**config.mk**
```make
export PLATFORM = asap7
export DESIGN_NAME = status_flag_unit
export DESIGN_NICKNAME = d
export VERILOG_FILES = /design/src/rtl/status_flag_unit_pkg.sv /design/src/rtl/status_flag_unit_cond_evaluator.sv /design/src/rtl/status_flag_unit.sv
export SDC_FILE = /design/constraint.sdc
export NUM_CORES = 1
export LEC_CHECK = 0
export ABC_AREA = 1
export BUFFER_PORTS_ARGS = -buffer_cell BUFx2_ASAP7_75t_R
export CORE_MARGIN = 1
export CORE_UTILIZATION = 57
export CORNER = BC
export DETAILED_ROUTE_END_ITERATION = 10
export HOLD_SLACK_MARGIN = 5.0
export PLACE_DENSITY_LB_ADDON = 0.1
export SLEW_MARGIN = 20
export SYNTH_ARGS = -nofsm -noshare
export SYNTH_HDL_FRONTEND = slang
export SYNTH_SLANG_ARGS = --single-unit
```
**constraint.sdc**
```tcl
# times in ps, capacitances in fF
create_clock -name clk -period 240 [get_ports clk]
set_input_delay 24 -clock clk [delete_from_list [all_inputs] [get_ports clk]]
set_output_delay 24 -clock clk [all_outputs]
set_load 1 [all_outputs]
```
**src/rtl/status_flag_unit_pkg.sv**
```systemverilog
// -----------------------------------------------------------------------------
// status_flag_unit_pkg
// Shared definitions for the condition-code stage and for any other block that
// evaluates condition fields (e.g. the branch unit):
//   - COND_EQ .. COND_NV : 4-bit ARM-style condition field encodings
//   - FLAG_N/Z/C/V       : bit positions inside the 4-bit {N,Z,C,V} vector
//   - state_t            : update-path FSM encoding (ST_IDLE, ST_UPDATED)
// -----------------------------------------------------------------------------
package status_flag_unit_pkg;

    // Condition field encodings
    localparam logic [3:0] COND_EQ = 4'b0000;
    localparam logic [3:0] COND_NE = 4'b0001;
    localparam logic [3:0] COND_CS = 4'b0010;
    localparam logic [3:0] COND_CC = 4'b0011;
    localparam logic [3:0] COND_MI = 4'b0100;
    localparam logic [3:0] COND_PL = 4'b0101;
    localparam logic [3:0] COND_VS = 4'b0110;
    localparam logic [3:0] COND_VC = 4'b0111;
    localparam logic [3:0] COND_HI = 4'b1000;
    localparam logic [3:0] COND_LS = 4'b1001;
    localparam logic [3:0] COND_GE = 4'b1010;
    localparam logic [3:0] COND_LT = 4'b1011;
    localparam logic [3:0] COND_GT = 4'b1100;
    localparam logic [3:0] COND_LE = 4'b1101;
    localparam logic [3:0] COND_AL = 4'b1110;
    localparam logic [3:0] COND_NV = 4'b1111;

    // Bit positions inside the {N,Z,C,V} flag vector
    localparam int FLAG_N = 3;
    localparam int FLAG_Z = 2;
    localparam int FLAG_C = 1;
    localparam int FLAG_V = 0;

    // Update-path FSM
    typedef enum logic {
        ST_IDLE    = 1'b0,
        ST_UPDATED = 1'b1
    } state_t;

endpackage : status_flag_unit_pkg

```
**src/rtl/status_flag_unit_cond_evaluator.sv**
```systemverilog
// -----------------------------------------------------------------------------
// status_flag_unit_cond_evaluator
// Purely combinational ARM-style condition evaluator. Shared between the
// status flag unit and the branch unit.
//
// Parameters:
//   COND_W  : width of the condition field (4)
//   NV_PASS : result for condition 4'b1111 (0 = never, 1 = always)
// Ports:
//   flags  in  [3:0]        {N,Z,C,V}
//   cond   in  [COND_W-1:0] condition field
//   pass   out              condition satisfied
// -----------------------------------------------------------------------------
module status_flag_unit_cond_evaluator
    import status_flag_unit_pkg::*;
#(
    parameter int COND_W  = 4,
    parameter bit NV_PASS = 1'b0
) (
    input  logic [3:0]        flags,
    input  logic [COND_W-1:0] cond,
    output logic              pass
);

    logic flag_n;
    logic flag_z;
    logic flag_c;
    logic flag_v;

    assign flag_n = flags[FLAG_N];
    assign flag_z = flags[FLAG_Z];
    assign flag_c = flags[FLAG_C];
    assign flag_v = flags[FLAG_V];

    always_comb begin
        pass = 1'b0;
        case (cond)
            COND_EQ: pass = flag_z;
            COND_NE: pass = !flag_z;
            COND_CS: pass = flag_c;
            COND_CC: pass = !flag_c;
            COND_MI: pass = flag_n;
            COND_PL: pass = !flag_n;
            COND_VS: pass = flag_v;
            COND_VC: pass = !flag_v;
            COND_HI: pass = flag_c && !flag_z;
            COND_LS: pass = !flag_c || flag_z;
            COND_GE: pass = (flag_n == flag_v);
            COND_LT: pass = (flag_n != flag_v);
            COND_GT: pass = !flag_z && (flag_n == flag_v);
            COND_LE: pass = flag_z || (flag_n != flag_v);
            COND_AL: pass = 1'b1;
            COND_NV: pass = NV_PASS;
            default: pass = 1'b0;
        endcase
    end

endmodule : status_flag_unit_cond_evaluator

```
**src/rtl/status_flag_unit.sv**
```systemverilog
// -----------------------------------------------------------------------------
// status_flag_unit
// Condition-code stage downstream of the ALU. Holds the NZCV status register,
// feeds registered carry back to the ALU, and qualifies the next instruction
// with cond_pass.
//
// Optional feature (macro FLAG_BYPASS_EN):
//   defined   : cond_pass is evaluated against the next-state flags, so an
//               instruction right after a flag-setting one sees the new flags.
//   undefined : cond_pass uses the registered flags (1-cycle visibility lag).
//   cin is the registered carry in both builds.
//
// Parameters:
//   COND_W  : condition field width (4)
//   NV_PASS : result for condition NV (4'b1111)
// Ports:
//   clk        in   rising-edge clock
//   reset      in   asynchronous, active-high; clears all state
//   alu_z/n/c/v in  ALU flag outputs
//   s_bit      in   load flags from the ALU this cycle
//   stall      in   hold all state
//   wr_en      in   direct flag write (wins over s_bit)
//   wr_data    in   [3:0] direct write value {N,Z,C,V}
//   cond       in   [COND_W-1:0] condition field of the next instruction
//   flags      out  [3:0] registered {N,Z,C,V}
//   cin        out  registered carry to the ALU
//   cond_pass  out  condition satisfied
//   upd_cnt    out  [7:0] flag updates since reset, wraps at 256
// -----------------------------------------------------------------------------
module status_flag_unit
    import status_flag_unit_pkg::*;
#(
    parameter int COND_W  = 4,
    parameter bit NV_PASS = 1'b0
) (
    input  logic              clk,
    input  logic              reset,
    input  logic              alu_z,
    input  logic              alu_n,
    input  logic              alu_c,
    input  logic              alu_v,
    input  logic              s_bit,
    input  logic              stall,
    input  logic              wr_en,
    input  logic [3:0]        wr_data,
    input  logic [COND_W-1:0] cond,
    output logic [3:0]        flags,
    output logic              cin,
    output logic              cond_pass,
    output logic [7:0]        upd_cnt
);

    logic [3:0] flags_q;
    logic [3:0] flags_d;
    logic       cin_q;
    logic       cin_d;
    logic [7:0] upd_cnt_q;
    logic [7:0] upd_cnt_d;
    state_t     state_q;
    state_t     state_d;
    logic       upd_accept;
    logic [3:0] eff_flags;

    // -------------------------------------------------------------------------
    // Flag update path. The ALU inputs are only looked at when s_bit selects
    // them, so garbage on alu_* during other cycles never reaches state.
    // -------------------------------------------------------------------------
    always_comb begin
        upd_accept = 1'b0;
        flags_d    = flags_q;
        if (!stall) begin
            if (wr_en) begin
                flags_d    = wr_data;
                upd_accept = 1'b1;
            end else if (s_bit) begin
                flags_d[FLAG_N] = alu_n;
                flags_d[FLAG_Z] = alu_z;
                flags_d[FLAG_C] = alu_c;
                flags_d[FLAG_V] = alu_v;
                upd_accept      = 1'b1;
            end
        end
        // Carry gets its own flop so the ALU sees a clean register output.
        cin_d     = flags_d[FLAG_C];
        upd_cnt_d = upd_accept ? (upd_cnt_q + 8'd1) : upd_cnt_q;
    end

    always_ff @(posedge clk or posedge reset) begin
        if (reset) begin
            flags_q   <= 4'b0000;
            cin_q     <= 1'b0;
            upd_cnt_q <= 8'd0;
        end else begin
            flags_q   <= flags_d;
            cin_q     <= cin_d;
            upd_cnt_q <= upd_cnt_d;
        end
    end

    // -------------------------------------------------------------------------
    // Update-path FSM. state_q == ST_UPDATED marks flags that were written on
    // the previous edge ("fresh"); stall freezes it along with the flags.
    // -------------------------------------------------------------------------
    always_ff @(posedge clk or posedge reset) begin
        if (reset) begin
            state_q <= ST_IDLE;
        end else begin
            state_q <= state_d;
        end
    end

    always_comb begin
        state_d = state_q;
        if (!stall) begin
            case (state_q)
                ST_IDLE: begin
                    if (upd_accept) begin
                        state_d = ST_UPDATED;
                    end
                end
                ST_UPDATED: begin
                    if (!upd_accept) begin
                        state_d = ST_IDLE;
                    end
                end
                default: state_d = ST_IDLE;
            endcase
        end
    end

    // -------------------------------------------------------------------------
    // Condition evaluation
    // -------------------------------------------------------------------------
`ifdef FLAG_BYPASS_EN
    // flags_d already folds in wr_en/s_bit priority and stall, so it is
    // exactly the value the flags will take at the next edge.
    assign eff_flags = flags_d;
`else
    assign eff_flags = flags_q;
`endif

    status_flag_unit_cond_evaluator #(
        .COND_W  (COND_W),
        .NV_PASS (NV_PASS)
    ) u_cond_evaluator (
        .flags (eff_flags),
        .cond  (cond),
        .pass  (cond_pass)
    );

    assign flags   = flags_q;
    assign cin     = cin_q;
    assign upd_cnt = upd_cnt_q;

endmodule : status_flag_unit

```
# Yosys cells after proc, flatten, opt, wreduce, memory -nomap -nowiden
# Index checks and enable logic that the tools add are counted.
word_totals:
  reg_bits: 12
  inputBits: 17
  out_inout_bits: 14
  wordCells: 40
op_classes:
  n_addsub: 1
  n_eq_ne: 17
  mux: 7
  bitwise: 1
  n_reduce_logical: 11
op_table:
  columns: ["operator", "n"]
  rows:
  - ["== test 4 bit (second input constant)", 8]
  - ["== test 4 x 3 -> 1 bit (second input constant)", 4]
  - ["case mux 1 bit (16 select lines)", 1]
  - ["adder 8 x 1 -> 8 bit (second input constant)", 1]
  - ["== test 4 x 2 -> 1 bit (second input constant)", 2]
  - ["2-to-1 mux 4 bit", 2]
  - ["== test 4 x 1 -> 1 bit (second input constant)", 1]
  - ["zero test 1 bit", 4]
  - ["zero test 4 bit", 1]
  - ["2-to-1 mux 1 bit", 3]
  - ["logical AND 1 bit", 2]
  - ["logical OR 1 bit", 2]
  - ["2-to-1 mux 2 bit", 1]
  - ["AND reduction 2 bit", 1]
  - ["nonzero test 2 bit", 1]
  - ["== test 1 bit", 1]
  - ["!= test 1 bit", 1]
  - ["NOT 1 bit", 1]

# Logic depth before layout (Yosys ltp)
logic_depth:
  ltp_word: 3
  mapped_depth: 8
  mapped_depth_nobuf: 8

# By module
# Synthesis repeated with hierarchy kept, for this count alone.
unflattened:
  cells_unflattened: 126
  area_unflattened_um2: 15.571
modules_own_cells:
  columns: ["mod", "n_inst", "cells_per_inst", "area_each_um2", "seq_area_each_um2"]
  rows:
  - ["status_flag_unit", 1, 76, 10.396, 4.549]
  - ["status_flag_unit_cond_evaluator", 1, 50, 5.176, 0.000]

# Least setup slack after synthesis
# OpenSTA, ideal clock, no wires.
synth_timing:
  path_kind: "reg-to-output"
  start: "register flags_q[3], in the netlist flags[3]"
  end: "output cond_pass"
  arrival_time_ps: 129.8
  required_ps: 216.0
  setup_slack_ps: 86.2
  path_stages_with_launch: 8
  n_path_buf: 0
  path_cell_list: "DFFASRHQNx1 XNOR2x2 NOR2x1 INVx1 NAND2x1 NAND2x1 NOR2x1 NAND2x1"
synth_between:
  elab_chain_len: 3
  elab_cells_between_ends: 6
  cone_classes: "2 x eq/ne; 1 x mux; 3 x reduce/logical"
synth_lines:
  columns: ["item", "line", "rtl"]
  rows:
  - ["start, declared", "status_flag_unit.sv:53", "logic [3:0] flags_q;"]
  - ["start signal, assigned", "status_flag_unit.sv:94", "flags_q <= flags_d;"]
  - ["!= test 1 bit or == test 1 bit (tied branches)", null, null]
  - ["logical OR 1 bit or logical AND 1 bit (tied branches)", "status_flag_unit_cond_evaluator.sv:51, status_flag_unit_cond_evaluator.sv:50", null]
  - ["case mux 1 bit (16 select lines) *", "status_flag_unit_cond_evaluator.sv:37", "case (cond)"]
  - ["end, declared", "status_flag_unit.sv:49", "output logic cond_pass,"]
# Mark *: on every way between the ends. The rest lies on a longest branch, timed or not.

# Worst setup path in the final report
# Same ends and word-level chain as after synthesis.

==> impl_metrics.ini <==
[outcome]
status = completed

[die]
core.rowCount = 18
die_width_um = 7.01
coreArea_sq_um = 24.1
ioPinCount = 31
die_area_sq_um = 49.1
start_util_pct = 59.2
dieHeight_um = 7.01

[synthesis]
synthXorXnorAreaFrac_pct = 9.17
avgSynthCellArea_sq_um = 0.121
synth_adder_area_share_pct = 0
synth_cells = 118
synthSimpleGateAreaFrac_pct = 33.2
mappedNetlistArea_sq_um = 14.3
synth_comb_area_leader = simple AND/OR/NAND/NOR gates
ys_seq_elements = 12
synth-warning-count = 1
synth-compound-area-share_pct = 14.1
synth_cell_types = 26
synth_seq_area_share_pct = 31.8

[timing]
report.final.hold_viol_count = 0
slew_headroom_pct = 69.5
final.min_clock_period_ps = 205
finClkSkew_ps = 0.954
worst_hold_slack_ps = 6.62
setup_ws_ps = 35.1
final_min_period_over_clock_period_pct = 85.4
final_number_of_setup_violating_endpoints = 0
setup_tns_final_ps = 0
grt_setup_unrepaired = false
fmax_ghz = 4.88
finalMaxSlewViolations = 0
transition_at_the_pin_with_the_smallest_max_transition_slack_ps = 97.6

[setup_path]
length_in_cells_of_the_worst_reg_to_reg_path = 5
worst_ep_required_time_ps = 216
worst_ep_arrival_time_ps = 181
critPathMaxFanout = 4
worstSetupStartpointType = flop
rr_startpoint = upd_cnt[0]
end_kind = output pin
ff2ff_setup_slack_ps = 77
rr_endpoint = upd_cnt[6]
timing_worst_setup_path_type = reg2out

[detailed_routing]
totalWireLength_um = 220
detailroute.wirelength.m3_um = 103
m2Wirelength_um = 81
drt_drc_violations_left = 0
total_via_count_in_the_routed_design = 959
ant_nets = 0
drt-wirelength-per-cell_um = 1.13
drt_iter0_markers = 10
m4RoutedLength_um = 22
post_drt_via_cell_ratio = 4.94
drt_pass1_iterations = 2

[pwr]
p_leak_uw = 0.00886
irDropWorstVdd_v = 0.00726
power.density_cell_area_mw_per_mm2 = 21600

[finish]
syn_to_final_growth_pct = 25.2
nNetsFinal = 176
final.fill_count = 136
mostFrequentLayoutCell = BUFx2_ASAP7_75t_R
share_of_cells_above_drive_strength_1_pct = 31.6
final_util_pct = 74.2
final-instance-count-excl-fill = 194
num_antenna_cells = 0
most_used_cells_in_the_layout_excluding_fill_and_tap_cells = BUFx2_ASAP7_75t_R (33), INVx1_ASAP7_75t_R (23), NOR2x1_ASAP7_75t_R (23)

[min_path]
hold_path.class = in2async

[clock_tree]
clkSlewWorstSetupHoldPaths_ps = 17
cts_max_level = 1
post_cts.repair.setup_buffers = 0
number_of_hold_buffers_added_after_cts = 0
cts_inserted_buffers = 3
tritoncts = done
source_to_sink_clock_delay_at_the_later_pin_of_the_worst_skew_pair_ps = 30
cts.sink_count = 12
clockBufferDepth = 2
clock_tree.root_cell = BUFx2_ASAP7_75t_R
postCtsResizedCells = 0

[placed_design]
placed_cells_incl_taps = 190
numPortBuffers = 30
pre_cts_slack_ps = 63.3
post_detail_place_hpwl_um = 202
gp_routability_congestion = 0.485

[global_routing]
first_global_vias = 986
overflow = 0
grt_first_pass_wirelength_um = 395
grt_start_max_net_pins = 15
globalRouteTotalUtil_pct = 6.15

[job]
cap_viol_max_count = 0
power breakdown:
part | total (uW) | internal (uW) | switching, uW
logic | 176 | 93.1 | 83.0
clock network | 60.7 | 35.4 | 25.3
registers | 150 | 113 | 37.0
logic make-up after synthesis:
group,after synthesis
xor gates and xnor gates,8
DFF,12
and+or+nand+nor,48
buffers and inverters,30
other,1
AOI/OAI and AO/OA,19
synth_stat cells:
| library cell | count | share of area (%) |
|---|---|---|
| AND2x2_ASAP7_75t_R | 3 | 1.8 |
| AND3x1_ASAP7_75t_R | 2 | 1.2 |
| AO21x1_ASAP7_75t_R | 8 | 4.9 |
| AOI211x1_ASAP7_75t_R | 1 | 1.2 |
| AOI21x1_ASAP7_75t_R | 1 | 0.82 |
| BUFx2_ASAP7_75t_R | 1 | 0.51 |
| BUFx3_ASAP7_75t_R | 2 | 1.2 |
| BUFx4f_ASAP7_75t_R | 1 | 0.82 |
| BUFx6f_ASAP7_75t_R | 1 | 1.0 |
| DFFASRHQNx1_ASAP7_75t_R | 12 | 32 |
| INVx1_ASAP7_75t_R | 23 | 7.0 |
| INVx2_ASAP7_75t_R | 2 | 0.82 |
| NAND2x1_ASAP7_75t_R | 12 | 7.3 |
| NAND2x2_ASAP7_75t_R | 1 | 1.0 |
| NAND3x1_ASAP7_75t_R | 3 | 3.4 |
| NOR2x1_ASAP7_75t_R | 23 | 14 |
| NOR3x1_ASAP7_75t_R | 1 | 1.1 |
| NOR3x2_ASAP7_75t_R | 1 | 2.0 |
| OA21x2_ASAP7_75t_R | 2 | 1.4 |
| OAI21x1_ASAP7_75t_R | 7 | 5.7 |
| OR2x2_ASAP7_75t_R | 1 | 0.61 |
| OR3x1_ASAP7_75t_R | 1 | 0.61 |
| TIEHIx1_ASAP7_75t_R | 1 | 0.31 |
| XNOR2x2_ASAP7_75t_R | 1 | 1.1 |
| XOR2x1_ASAP7_75t_R | 2 | 2.4 |
| XOR2x2_ASAP7_75t_R | 5 | 5.6 |
critical path: stages, from the launching register on:
cell and delay [ps]:
DFFASRHQNx1_ASAP7_75t_R 54, XNOR2x2_ASAP7_75t_R 28, NOR2x1_ASAP7_75t_R 10, INVx1_ASAP7_75t_R 9, NAND2x1_ASAP7_75t_R 7, NAND2x1_ASAP7_75t_R 11, NOR2x1_ASAP7_75t_R 9, NAND2x1_ASAP7_75t_R 8
BUFx2_ASAP7_75t_R 14
sequential cells by signal, summed over array words and instances, names as in the netlist:
signal / cells
upd_cnt: 8
cin: 1
flags: 3
stage by stage:
stage                     area (sq um)  power, uW
after floorplan                   14.8        281
after global placement            17.5        326
after detailed placement          17.5        331
after CTS                         17.9        390
after global routing              17.9        402
final                             17.9        387
area by class of cell:
type	instances	area (sq um)	area share (%)
multi-input combinational	75	8.08	45.1
sequential	12	4.55	25.4
timing repair buffer	30	2.19	12.2
inverter	25	1.12	6.27
tap	36	1.05	5.86
tie	12	0.525	2.93
clock buffer	4	0.394	2.20
worst max path at each step:
stage                         from         end
after floorplan           flags[3]   cond_pass
after global placement       wr_en  upd_cnt[6]
after detailed placement     wr_en  upd_cnt[6]
after CTS                 flags[3]   cond_pass
after global routing           cin   cond_pass
final                     flags[3]   cond_pass
metal layers:
| metal | GRT usage, % | part of all wire, % | vias to the layer above |
|---|---|---|---|
| M1 | - | - | 414 |
| M4 | 3.12 | 10 | 17 |
| M2 | 12.1 | 37 | 484 |
| M6 | 0 | 0 | 0 |
| M5 | 3.10 | 5.5 | 0 |
| M7 | 0 | 0 | - |
| M3 | 12.1 | 47 | 44 |
Power figures use the tool's default switching activity.
